File: config.mk
export PLATFORM = ihp-sg13g2
export DESIGN_NAME = snn_inference_scheduler
export DESIGN_NICKNAME = d
export VERILOG_FILES = /design/src/rtl/snn_inference_scheduler.sv
export SDC_FILE = /design/constraint.sdc
export NUM_CORES = 1
export LEC_CHECK = 0
export BUFFER_PORTS_ARGS = -buffer_cell sg13g2_buf_2
export CAP_MARGIN = 20
export CORE_MARGIN = 24
export CORE_UTILIZATION = 45
export CTS_BUF_LIST = sg13g2_buf_2 sg13g2_buf_4 sg13g2_buf_8
export DETAILED_ROUTE_END_ITERATION = 16
export PLACE_DENSITY = 0.85
export SYNTH_ARGS = -nofsm -noshare
export SYNTH_HDL_FRONTEND = slang
export SYNTH_SLANG_ARGS = --single-unit
File: constraint.sdc
create_clock -name clk -period 4.7 [get_ports clk]
set_clock_uncertainty 0.15 [all_clocks]
set_input_delay 0.47 -clock clk [delete_from_list [all_inputs] [get_ports clk]]
set_output_delay 0.47 -clock clk [all_outputs]
set_load 0.05 [all_outputs]
File: src/rtl/snn_inference_scheduler.sv
`default_nettype none
// ============================================================================
//  Module      : snn_inference_scheduler
//  Description : Round-robin scheduler sharing one neuromorphic inference
//                engine between two requesters (0: CPU, 1: DMA/stream).
//                At most one job is in flight; each job is issued as a
//                one-cycle pulse and completes on the engine strobe or on a
//                timeout, after which the result returns to its owner.
//  Revision    : 1.0 - initial release
// ============================================================================
module snn_inference_scheduler #(
    parameter int TIMEOUT_CYCLES = 64
) (
    input  logic        clk,
    input  logic        rst,
    input  logic [1:0]  req_valid,
    input  logic [63:0] req_data0,
    input  logic [63:0] req_data1,
    output logic [1:0]  req_ready,
    output logic [1:0]  rsp_valid,
    input  logic [1:0]  rsp_ready,
    output logic [63:0] rsp_data,
    output logic        rsp_timeout,
    output logic [63:0] nm_input_data,
    output logic        nm_input_valid,
    input  logic [63:0] nm_output_data,
    input  logic        nm_output_valid,
    output logic        busy,
    output logic        grant_owner,
    output logic [15:0] jobs_done,
    output logic [15:0] timeouts
);

    localparam logic [1:0]  C_IDLE      = 2'd0;
    localparam logic [1:0]  C_ISSUE     = 2'd1;
    localparam logic [1:0]  C_WAIT      = 2'd2;
    localparam logic [1:0]  C_RESP      = 2'd3;
    localparam logic [15:0] C_WAIT_LAST = 16'(TIMEOUT_CYCLES - 1);
    localparam logic [15:0] C_SAT       = 16'hFFFF;

    logic [1:0]  r_state;
    logic [1:0]  w_next_state;
    logic        r_rr_prio;
    logic [15:0] r_wait_cnt;
    logic        w_winner;
    logic        w_accept;
    logic        w_rsp_fire;
    logic        w_wait_last;

    logic [1:0]  r_rsp_valid;
    logic [63:0] r_rsp_data;
    logic        r_rsp_timeout;
    logic [63:0] r_nm_input_data;
    logic        r_nm_input_valid;
    logic        r_busy;
    logic        r_grant_owner;
    logic [15:0] r_jobs_done;
    logic [15:0] r_timeouts;

    assign w_accept    = (r_state == C_IDLE) && (req_valid != 2'b00);
    assign w_rsp_fire  = (r_state == C_RESP) && rsp_ready[r_grant_owner];
    assign w_wait_last = (r_wait_cnt == C_WAIT_LAST);

    // State register
    always_ff @(posedge clk) begin
        if (rst) begin
            r_state <= C_IDLE;
        end else begin
            r_state <= w_next_state;
        end
    end

    // Next-state logic; an engine strobe and the timeout both leave WAIT
    always_comb begin
        w_next_state = r_state;
        case (r_state)
            C_IDLE:  if (w_accept) w_next_state = C_ISSUE;
            C_ISSUE: w_next_state = C_WAIT;
            C_WAIT:  if (nm_output_valid || w_wait_last) w_next_state = C_RESP;
            C_RESP:  if (w_rsp_fire) w_next_state = C_IDLE;
            default: w_next_state = C_IDLE;
        endcase
    end

    // Arbitration and request accept: a lone requester always wins,
    // contention is resolved by the round-robin priority bit
    always_comb begin
        w_winner  = 1'b0;
        req_ready = 2'b00;
        case (req_valid)
            2'b01:   w_winner = 1'b0;
            2'b10:   w_winner = 1'b1;
            2'b11:   w_winner = r_rr_prio;
            default: w_winner = 1'b0;
        endcase
        if (w_accept) begin
            req_ready[w_winner] = 1'b1;
        end
    end

    // Job datapath, response registers and saturating statistics
    always_ff @(posedge clk) begin
        if (rst) begin
            r_rr_prio        <= 1'b0;
            r_wait_cnt       <= 16'd0;
            r_rsp_valid      <= 2'b00;
            r_rsp_data       <= 64'd0;
            r_rsp_timeout    <= 1'b0;
            r_nm_input_data  <= 64'd0;
            r_nm_input_valid <= 1'b0;
            r_busy           <= 1'b0;
            r_grant_owner    <= 1'b0;
            r_jobs_done      <= 16'd0;
            r_timeouts       <= 16'd0;
        end else begin
            r_nm_input_valid <= 1'b0;
            r_busy           <= (w_next_state != C_IDLE);

            if (w_accept) begin
                r_nm_input_data  <= w_winner ? req_data1 : req_data0;
                r_grant_owner    <= w_winner;
                r_rr_prio        <= ~w_winner;
                r_nm_input_valid <= 1'b1;
            end

            if (r_state == C_ISSUE) begin
                r_wait_cnt <= 16'd0;
            end else if (r_state == C_WAIT) begin
                r_wait_cnt <= r_wait_cnt + 16'd1;
            end

            // Strobes outside WAIT are stale and dropped
            if (r_state == C_WAIT) begin
                if (nm_output_valid) begin
                    r_rsp_data    <= nm_output_data;
                    r_rsp_timeout <= 1'b0;
                    r_rsp_valid   <= r_grant_owner ? 2'b10 : 2'b01;
                    if (r_jobs_done != C_SAT) begin
                        r_jobs_done <= r_jobs_done + 16'd1;
                    end
                end else if (w_wait_last) begin
                    r_rsp_data    <= 64'd0;
                    r_rsp_timeout <= 1'b1;
                    r_rsp_valid   <= r_grant_owner ? 2'b10 : 2'b01;
                    if (r_timeouts != C_SAT) begin
                        r_timeouts <= r_timeouts + 16'd1;
                    end
                end
            end

            if (w_rsp_fire) begin
                r_rsp_valid <= 2'b00;
            end
        end
    end

    assign rsp_valid      = r_rsp_valid;
    assign rsp_data       = r_rsp_data;
    assign rsp_timeout    = r_rsp_timeout;
    assign nm_input_data  = r_nm_input_data;
    assign nm_input_valid = r_nm_input_valid;
    assign busy           = r_busy;
    assign grant_owner    = r_grant_owner;
    assign jobs_done      = r_jobs_done;
    assign timeouts       = r_timeouts;

endmodule
`default_nettype wire

After elaboration in Yosys (flattened, before gate mapping)
Cells that the tools add are included.
{ "word_totals": {"regBits": 185, "word_cells": 60, "output_inout_bits": 168, "inputBits": 199} }
{ "op_classes": {"order_cmp": 3, "reduce_logical": 13, "n_addsub": 3, "muxes": 19, "eq_ne": 8, "bitwise": 2} }
{ "op_table": {"columns": ["op", "count"], "rows": [
  ["two-way mux 64 bit", 3],
  ["adder 16 x 1 -> 16 bit, second input constant", 3],
  ["!= test 16 bit, second input constant", 2],
  ["== test 16 x 6 -> 1 bit, second input constant", 1],
  ["two-way mux 2 bit", 7],
  ["== test 2 bit, second input constant", 4],
  ["one-hot mux 2 bit (4 select lines)", 1],
  ["two-way mux 1 bit", 6],
  ["nonzero test 2 bit", 3],
  ["less-than comparator 1 x 2 -> 1 bit, second input constant", 2],
  ["AND reduction 4 bit", 1],
  ["OR reduction 2 bit", 2],
  ["logical AND 1 bit", 3],
  ["AND reduction 3 bit", 1],
  ["== test 2 x 1 -> 1 bit, second input constant", 1],
  ["zero test 2 bit", 1],
  ["NOT 1 bit", 2],
  ["one-hot mux 1 bit (2 select lines)", 1],
  ["AND reduction 2 bit", 1],
  ["demux 1 bit (select 1 bit)", 1],
  ["greater-or-equal comparator 1 bit, second input constant", 1],
  ["logical OR 1 bit", 1]
]} }

Longest topological paths before layout
Gate-level depths: netlist (run 1).
{ "depth": {"ltp_word": 7, "depth_mapped": 10} }

Least setup slack after synthesis (run 1)
Ideal clock, no wire load.
{ "synth_path": {"path_type": "input port to flip-flop", "startpoint": "input port nm_output_valid", "endpoint": "register r_jobs_done[11], in the netlist jobs_done[11]", "setup_ns": 0.122, "setup_slack_ns": 3.030, "arrival_time_ns": 1.397, "n_path_buf": 3, "cell_stages": 8, "path_cell_list": "buf_1 nand3b_1 buf_1 nor3_1 buf_1 nand4_1 xor2_1 nor2_1"} }
{ "synth_between": {"elab_chain_len": 1} }
{ "synth_rtl": {"columns": ["element", "line", "source"], "rows": [
  ["start: declaration", "27", "input logic nm_output_valid,"],
  ["AND reduction 3 bit (no source line)", null, null],
  ["end signal: assignment", "139", "r_jobs_done <= r_jobs_done + 16'd1;"],
  ["end: declaration", "57", "logic [15:0] r_jobs_done;"]
]} }
Every way passes these cells.
A chain may end at the register's enable or synchronous reset.

Final worst setup path (run 1)
{ "layout_path": {"startpoint": "register r_state[0]", "endpoint": "register r_nm_input_data[53], in the netlist nm_input_data[53]"} }
{ "layout_between": {"elab_chain_len": 2} }
{ "layout_rtl": {"columns": ["element", "line", "source"], "rows": [
  ["start: declaration", "41", "logic [1:0] r_state;"],
  ["start signal: assignment", "69", "r_state <= w_next_state;"],
  ["zero test 2 bit", "60", "assign w_accept = (r_state == C_IDLE) && (req_valid != 2'b00);"],
  ["logical AND 1 bit", "60", null],
  ["end signal: assignment", "120", "r_nm_input_data <= w_winner ? req_data1 : req_data0;"],
  ["end: declaration", "53", "logic [63:0] r_nm_input_data;"]
]} }
Every way passes these cells.

==> results of run 1 <==
==> critical path: cells and delay by family, from the launching register on <==
kind            cells  cell delay [ns]
simple gates        3             0.46
buf+inv             6             1.06
flops               1             0.22
compound gates      2             0.18
==> registers in the layout (all words and copies together) (netlist names) <==
| register | count |
|---|---|
| r_rr_prio | 1 |
| timeouts | 16 |
| nm_input_valid | 1 |
| grant_owner | 1 |
| rsp_data | 64 |
| nm_input_data | 64 |
| jobs_done | 16 |
| rsp_timeout | 1 |
| r_wait_cnt | 16 |
| busy | 1 |
| r_state | 2 |
| rsp_valid | 2 |
==> how the worst max path moves through the flow <==
stage | startpoint | to | slack (ns) | cells after the start
global placement | req_valid[0] | nm_input_data[53]$_SDFFE_PP0P_ | 2.54 | 10
CTS | r_state[0]$_SDFF_PP0_ | nm_input_data[48]$_SDFFE_PP0P_ | 2.52 | 11
global route | r_state[0]$_SDFF_PP0_ | nm_input_data[48]$_SDFFE_PP0P_ | 2.29 | 11
detailed placement | req_valid[0] | nm_input_data[50]$_SDFFE_PP0P_ | 2.46 | 10
finish | r_state[0]$_SDFF_PP0_ | nm_input_data[53]$_SDFFE_PP0P_ | 2.49 | 11
floorplan | nm_output_valid | jobs_done[11]$_SDFFE_PP0P_ | 3.03 | 8
==> power breakdown <==
group          switching [mW]  total, mW  internal (mW)
Sequential             0.0321       2.27           2.24
Clock                   0.448       1.22          0.768
Combinational           0.326      0.475          0.149
==> layout make-up <==
type	instances	share of cell area
sequential	185	0.421
inverter	13	0.00328
timing repair buffer	460	0.186
clock inverter	7	0.00177
clock buffer	49	0.0536
tie	185	0.0623
multi-input combinational	631	0.273
==> logic make-up (layout without fill, tap and decap cells) <==
| group | Yosys count | in the layout |
|---|---|---|
| other | 1 | 185 |
| multiplexers | 10 | 10 |
| flip-flops | 185 | 185 |
| XOR/XNOR | 20 | 20 |
| AND/OR/NAND/NOR | 371 | 371 |
| AO/OA/AOI/OAI | 230 | 230 |
| buffers and inverters | 90 | 529 |
==> per-stage QoR <==
step	setup slack, ns	cell area [um2]	util	hold WS, ns	power [mW]
4_1_cts	2.52	21500	0.638	0.143	3.98
3_5_place_dp	2.46	20400	0.602	0.134	2.76
3_3_place_gp	2.54	20400	0.602	0.131	2.75
6_report	2.49	21500	0.638	0.140	3.96
5_1_grt	2.29	21500	0.638	0.150	4.09
2_1_floorplan	3.03	17000	-	0.139	2.57
==> metal layers <==
layer   up-vias  global-route usage  share of wire
Metal2     4015               0.258           0.51
Metal4        0            0.000876          0.039
Metal1     4390                   -              -
Metal5        -                   0              0
Metal3      273               0.162           0.45
==> cell usage in the layout (no fill, tap or decap), types with 8 or more instances in the layout <==
cell type,n
buf_2,366
nand4_1,15
a21oi_1,151
nor2b_1,16
xor2_1,14
o21ai_1,14
inv_1,20
buf_8,49
nand2_1,152
nor3_1,16
mux2_1,10
and4_1,10
dfrbpq_1,185
and2_1,10
nor2_1,41
buf_1,94
a22oi_1,65
nand2b_1,8
tiehi,185
nand3_1,79
==> run_results.csv, run 1 <==
group,metric,value,unit
timing,rsz0062_at_grt,"false",
critical_path,crit_chain,"buf_1 > nor2_1 > o21ai_1 > nor2b_1 > buf_1 > buf_1 > buf_1 > buf_1 > buf_1 > nand2_1 > a21oi_1",
detailed_routing,wl_metal2,22400,um
placement,placed_cells,1474,
clocking,clkTransAtPathRegs,0.03,ns
hold_path,min_path_cells,2,
synthesis,ys_top_cells_by_count,"dfrbpq_1 (185), nand2_1 (152), a21oi_1 (151)",
floorplanning,io_pins,367,
detailed_routing,ant_nets,0,
synthesis,synth_xor_area_frac,0.0186,
timing,report.final.slew_viol_count,0,
clocking,clock_latency,0.30,ns
synthesis,synth_ff_type,"dfrbpq_1",
synthesis,ys_ff_latch,185,
clocking,root_buffer,"buf_8",
synthesis,synth_cell_type_count,31,
clocking,cts_buffers,49,
floorplanning,fp.dieH,234,um
floorplanning,dieArea,54900,um2
synthesis,yosysTopAreaCellShare,0.580,
clocking,htree_levels,5,
power,cellPowerDensity,184,nW/um2
detailed_routing,drtIter0Drc,500,
layout,multi_input_area,5880,um2
floorplanning,taps,0,
global_routing,grt_pass1_vias,8742,
critical_path,crit_fanout,8,
critical_path,cp-start-kind,"register",
clocking,cts_setup_buffers,0,
global_routing,grt-ovfl-total,0,
critical_path,r2r-start,"r_state[0]$_SDFF_PP0_",
synthesis,synthSimpleGateAreaFrac,0.205,
synthesis,synth_comb_area_leader,"simple AND/OR/NAND/NOR gates",
synthesis,synthMostInstantiatedCell,"dfrbpq_1",
timing,worst_slew_pin_slew,0.432,ns
critical_path,rr_worst_depth,11,
placement,dp_hpwl,35800,um
critical_path,crit_path_max_incr_delay,0.22,ns
detailed_routing,avgRoutedWirePerCell,28.6,um
flow_run,maxCapViolations,0,
critical_path,critical_path.slowest_cell,"dfrbpq_1",
floorplanning,start_util,0.462,
layout,antenna_cells,0,
clocking,cts_buffer_depth,3,
layout,layout.nets,1724,
timing,clock.fmax,452,MHz
synthesis,synth_area_leaders,"dfrbpq_1 (58%), a21oi_1 (8.8%), nand2_1 (7.1%)",
critical_path,timing.rr.end,"nm_input_data[53]$_SDFFE_PP0P_",
synthesis,netlist_area,15600,um2
floorplanning,placeableCoreArea,33800,um2
hold_path,hold_end,"rsp_data[33]$_SDFFE_PP0P_",
global_routing,antenna_found_initial,0,
layout,area_growth,38.0,%
synthesis,ys_warn_count,1,
critical_path,crit_type,"reg -> reg",
clocking,clock_sinks,185,
detailed_routing,via_per_inst,5.67,
floorplanning,fp.dieW,234,um
detailed_routing,vias,8678,
clocking,cts_tree,"done",
timing,setup_tns,0,ns
timing,period_needed,2.21,ns
timing,finalSetupViolCount,0,
power,irDropWorstVdd,6900,uV
hold_path,hp-start,"rsp_data[33]$_SDFFE_PP0P_",
layout,drive_above_1_share,0.275,
synthesis,synth_compound_area_frac,0.141,
placement,port_buffers,366,
critical_path,cp-end-kind,"register",
detailed_routing,wl_metal4,1720,um
power,leakage,892,nW
layout,regArea,9060,um2
timing,drv_fanout,1,
synthesis,synth_area_leader_cell,"dfrbpq_1",
outcome,outcome,"finished, violations left",
timing,max_slew_margin,0.828,
detailed_routing,wirelength,43800,um
placement,gp_congestion,0.637,
synthesis,postSynthAreaPerCell,17.2,um2
clocking,ctsHoldBuffers,0,
global_routing,grt_max_degree,17,
timing,timing.final.crit_share,0.471,
synthesis,syn_inst,907,
synthesis,synthMuxAreaShare,0.0116,
critical_path,cp_common_cell,"buf_1",
synthesis,ys_seq_area_frac,0.580,
layout,fin_cells,1530,
global_routing,globalRouteTotalUtil,0.102,
floorplanning,num_rows,48,
global_routing,grt_pass1_wl,63900,um
timing,finalHoldViolations,0,
critical_path,crit_arrival,2.24,ns
outcome,violations,"max-fanout violations",
layout,fillCellCount,1704,
critical_path,worstPathRequired,4.72,ns
detailed_routing,drc,0,
clocking,cts_resized,0,
detailed_routing,dr.pass1.iters,5,
critical_path,rrSetupSlack,2.49,ns
detailed_routing,wl_metal3,19700,um
hold_path,hold_class,"reg -> reg",
No activity file was read; power rests on OpenSTA's default activity.
==> run 2, diff against run 1 <==
Settings changed: PLACE_DENSITY 0.85 to 0.88.
Clock period 4.7 ns to 2 ns, I/O delays scaled along.
==> run_results.csv, run 2 (synthesis gave the netlist of run 1 again) <==
group,metric,value,unit
floorplanning,io_pins,367,
critical_path,worstPathRequired,2.03,ns
floorplanning,fp.dieW,234,um
critical_path,crit_type,"reg -> reg",
timing,drv_fanout,1,
timing,report.final.slew_viol_count,0,
global_routing,grt-ovfl-total,0,
layout,layout.nets,1937,
floorplanning,taps,0,
layout,drive_above_1_share,0.254,
critical_path,cp_common_cell,"buf_2",
layout,layout_commonest_cell,"buf_2",
critical_path,path_delay_family,"buffers and inverters",
detailed_routing,avgRoutedWirePerCell,33.6,um
power,comb_power_share,0.157,
timing,period_needed,1.93,ns
detailed_routing,drc,0,
layout,fin_area,24900,um2
clocking,clkTransAtPathRegs,0.03,ns
clocking,cts_buffers,49,
global_routing,grt_pass1_vias,10294,
global_routing,antenna_found_initial,0,
power,p_int,7.72,mW
power,switching_share,0.218,
timing,timing.final.crit_share,0.965,
power,seqPwrFrac,0.543,
detailed_routing,dr.pass1.iters,4,
outcome,outcome,"finished, violations left",
floorplanning,placeableCoreArea,33800,um2
layout,layout_common_cells,"buf_2 (384), dlygate4sd3_1 (194), dfrbpq_1 (185), tiehi (185), nand2_1 (152)",
floorplanning,num_rows,48,
detailed_routing,vias,10754,
critical_path,cp-end-kind,"register",
floorplanning,dieArea,54900,um2
placement,placed_cells,1492,
global_routing,grt_pass1_wl,83400,um
flow_run,maxCapViolations,0,
power,irDropWorstVdd,10200,uV
timing,clock.fmax,518,MHz
timing,setup_tns,0,ns
layout,fillCellCount,1262,
floorplanning,fp.dieH,234,um
critical_path,critical_path.slowest_cell,"dlygate4sd3_1",
power,cellPowerDensity,396,nW/um2
timing,finalSetupViolCount,0,
outcome,violations,"max-fanout violations",
critical_path,cp.buffers_inverters,4,
placement,dp_hpwl,36600,um
placement,port_buffers,366,
timing,max_slew_margin,0.836,
critical_path,crit_arrival,1.96,ns
clocking,clock_sinks,185,
clocking,clock_latency,0.30,ns
global_routing,globalRouteTotalUtil,0.137,
clocking,root_buffer,"buf_8",
power,finalPower,9.87,mW
clocking,cts_tree,"done",
hold_path,hold_class,"in -> reg",
power,pwr-share-clk,0.300,
critical_path,r2r-start,"r_rr_prio$_SDFFE_PP0P_",
detailed_routing,via_per_inst,6.17,
critical_path,startpoint,"r_rr_prio$_SDFFE_PP0P_",
critical_path,crit_path_max_incr_delay,0.41,ns
floorplanning,start_util,0.462,
detailed_routing,wirelength,58500,um
critical_path,crit_chain,"o21ai_1 > nor3_1 > buf_2 > buf_2 > buf_1 > a22oi_1 > a21oi_1 > dlygate4sd3_1",
detailed_routing,ant_nets,0,
clocking,cts_buffer_depth,3,
critical_path,cp-start-kind,"register",
critical_path,crit_fanout,8,
layout,fin_cells,1743,
timing,worst_slew_pin_slew,0.410,ns
power,power_switching,2.15,mW
global_routing,grt_max_degree,17,
timing,finalHoldViolations,0,
placement,dpl_cell_area,20500,um2
clocking,htree_levels,5,
power,leakage,797,nW
hold_path,hp-start,"nm_output_valid",
layout,area_growth,59.5,%
layout,antenna_cells,0,
placement,gp_congestion,0.638,
detailed_routing,drtIter0Drc,1154,
## run 2: changes by cell type in the layout (fill, tap and decap cells not counted)
cell,delta
nand2b_2,+1
buf_4,+2
buf_1,-1
nor2_1,-1
dlygate4sd3_1,+194
nor2_2,+1
buf_2,+18
nor2b_2,+1
nor2b_1,-1
nand2b_1,-1
## run 2: final timing paths
path,to,slack [ns],depth (start not counted)
min,timeouts[5]$_SDFFE_PP0P_,0.05,4
max,nm_input_data[12]$_SDFFE_PP0P_,0.07,8
max reg2reg,nm_input_data[12]$_SDFFE_PP0P_,0.07,8
min reg2reg,rsp_data[60]$_SDFFE_PP0P_,0.15,2
## run 2: repair_timing
action	4_1_cts	5_1_grt
endpoints found under the setup margin	0	50
resized for setup	0	11
setup buffers	0	1
hold endpoints to repair	128	0
hold buffers	194	0
## run 2: power groups by stage
| stage | Combinational (mW) | Clock (mW) | Sequential [mW] |
|---|---|---|---|
| 5_1_grt | 1.63 | 3.12 | 5.36 |
| 3_5_place_dp | 1.11 | 0 | 5.38 |
| 2_1_floorplan | 0.387 | 0 | 5.65 |
| 6_report | 1.55 | 2.96 | 5.35 |
| 3_3_place_gp | 1.09 | 0 | 5.37 |
| 4_1_cts | 1.44 | 2.91 | 5.34 |
## run 2: metrics by stage
step	utilization	hold slack, ns	setup slack, ns
4_1_cts	0.736	0.0331	0.0221
3_5_place_dp	0.607	0.136	0.276
3_3_place_gp	0.607	0.131	0.362
6_report	0.737	0.0543	0.0702
5_1_grt	0.737	0.0335	-0.000316
2_1_floorplan	-	0.139	0.447
## run 2: area by class of cell
| cell class | instances | area, um2 | share of cell area |
|---|---|---|---|
| inverter | 13 | 70.8 | 0.00284 |
| multi-input combinational | 631 | 5890 | 0.236 |
| clock buffer | 49 | 1160 | 0.0464 |
| timing repair buffer | 673 | 7360 | 0.295 |
| tie | 185 | 1340 | 0.0539 |
| sequential | 185 | 9060 | 0.364 |
| clock inverter | 7 | 38.1 | 0.00153 |
## run 2: worst min-delay path: stages
cell and delay [ns]:
buf_2 0.10, nor4_1 0.07, nor2_1 0.06, nor3_1 0.04
## run 2: per-layer routing
layer	routed length (um)	vias to the layer above	global-route usage
Metal1	-	4815	-
Metal4	6890	12	0.0307
Metal3	22300	813	0.181
Metal5	134	-	0.000760
Metal2	29200	5114	0.358
==> run 3, diff against run 2 <==
Settings changed: CORE_UTILIZATION 45 to 30, PLACE_DENSITY 0.88 to 0.65.
==> run_results.csv, run 3 (synthesis gave the netlist of run 1 again) <==
group,metric,value,unit
timing,rsz0062_at_grt,"false",
global_routing,grt_pass1_wl,74700,um
layout,fillCellCount,2835,
power,leakage,1810,nW
critical_path,startpoint,"r_state[0]$_SDFF_PP0_",
detailed_routing,drtIter0Drc,639,
power,irDropWorstVdd,8710,uV
critical_path,crit_fanout,8,
layout,drive_above_1_share,0.256,
detailed_routing,avgRoutedWirePerCell,29.4,um
placement,dp_hpwl,36800,um
clocking,clock_latency,0.31,ns
timing,worst_slew_pin_slew,0.493,ns
outcome,violations,"max-fanout violations",
detailed_routing,drc,0,
floorplanning,start_util,0.307,
floorplanning,fp.dieW,276,um
timing,timing.final.crit_share,0.924,
detailed_routing,vias,9468,
clocking,cts_tree,"done",
global_routing,antenna_found_initial,0,
clocking,cts_buffers,49,
floorplanning,fp.dieH,276,um
critical_path,crit_type,"reg -> reg",
layout,layout_common_cells,"buf_2 (380), dlygate4sd3_1 (192), dfrbpq_1 (185), tiehi (185), nand2_1 (152)",
floorplanning,taps,0,
critical_path,cp-start-kind,"register",
detailed_routing,wirelength,51200,um
timing,period_needed,1.85,ns
clocking,cts_buffer_depth,3,
layout,layout_commonest_cell,"buf_2",
placement,port_buffers,366,
floorplanning,num_rows,59,
global_routing,grt_pass1_vias,9679,
timing,finalSetupViolCount,0,
timing,finalHoldViolations,0,
detailed_routing,ant_nets,0,
floorplanning,io_pins,367,
outcome,outcome,"finished, violations left",
hold_path,hp-start,"rst",
critical_path,crit_arrival,1.88,ns
floorplanning,placeableCoreArea,50800,um2
layout,regArea,9060,um2
flow_run,maxCapViolations,0,
critical_path,worstPathRequired,2.04,ns
power,cellPowerDensity,391,nW/um2
timing,max_slew_margin,0.803,
layout,multi_input_area,5890,um2
global_routing,grt-ovfl-total,0,
clocking,clock_sinks,185,
timing,drv_fanout,1,
critical_path,r2r-start,"r_state[0]$_SDFF_PP0_",
global_routing,globalRouteTotalUtil,0.0861,
power,finalPower,9.76,mW
timing,clock.fmax,541,MHz
clocking,htree_levels,5,
floorplanning,dieArea,76300,um2
placement,gp_congestion,0.622,
layout,area_growth,60.0,%
critical_path,cp-end-kind,"register",
layout,layout.nets,1936,
timing,setup_tns,0,ns
clocking,root_buffer,"buf_8",
layout,final_util,0.491,
clocking,clkTransAtPathRegs,0.03,ns
layout,antenna_cells,0,
global_routing,grt_max_degree,17,
detailed_routing,via_per_inst,5.44,
timing,report.final.slew_viol_count,0,
detailed_routing,dr.pass1.iters,5,
hold_path,hold_class,"in -> reg",
run 3: cell types whose count changed in the layout (fill, tap and decap cells not counted), sizes merged:
| cell | before | now |
|---|---|---|
| dlygate4sd3 | 194 | 192 |
| buf | 528 | 529 |
run 3: per-stage QoR:
step | area, um2 | setup slack, ns | instances | hold slack (ns)
floorplan | 17000 | 0.447 | 1091 | 0.139
global placement | 20600 | 0.110 | 1491 | 0.132
detailed placement | 20600 | 0.148 | 1491 | 0.135
CTS | 24900 | 0.0173 | 1739 | 0.0299
global route | 25000 | 0.000828 | 1742 | 0.0353
finish | 25000 | 0.153 | 1742 | 0.0403
run 3: where the power goes:
part | internal (mW) | switching [mW]
Combinational | 0.653 | 0.842
Clock | 1.81 | 1.12
Sequential | 5.26 | 0.0762
Total | 7.72 | 2.04
run 3: layer usage:
metal	vias to the layer above	global-route usage	routed length, um
Metal1	4804	-	-
Metal5	-	0	57
Metal4	8	0.00403	1960
Metal2	4399	0.211	26200
Metal3	257	0.137	23000
run 3: final cells by class:
type,count,area share
Clock buffer,49,0.0463
Clock inverter,7,0.00152
Inverter,13,0.00283
Multi-Input combinational cell,631,0.236
Sequential cell,185,0.363
Tie cell,185,0.0537
Timing Repair Buffer,672,0.297
run 3: path summary, 6_finish.rpt:
check                                   end  slack (ns)  cells past startpoint
max          nm_input_data[31]$_SDFFE_PP0P_        0.15                      8
min                timeouts[4]$_SDFFE_PP0P_        0.04                      3
max reg2reg  nm_input_data[31]$_SDFFE_PP0P_        0.15                      8
min reg2reg       rsp_data[11]$_SDFFE_PP0P_        0.14                      2
run 3: worst max-delay path, cell delays in order (launching register included):
cell and delay [ns]:
dfrbpq_1 0.25, nor2_2 0.10, o21ai_1 0.10, buf_2 0.18, buf_1 0.15, buf_1 0.20, a22oi_1 0.12, a21oi_1 0.09
dlygate4sd3_1 0.38
run 3: timing repair:
| action | CTS | global route |
|---|---|---|
| endpoints found under the hold margin | 128 | 0 |
| cloned | 0 | 0 |
| hold buffers | 192 | 0 |
| setup buffers | 0 | 3 |
| resized for setup | 1 | 3 |
| pin swaps | 0 | 2 |
| endpoints found under the setup margin | 1 | 46 |
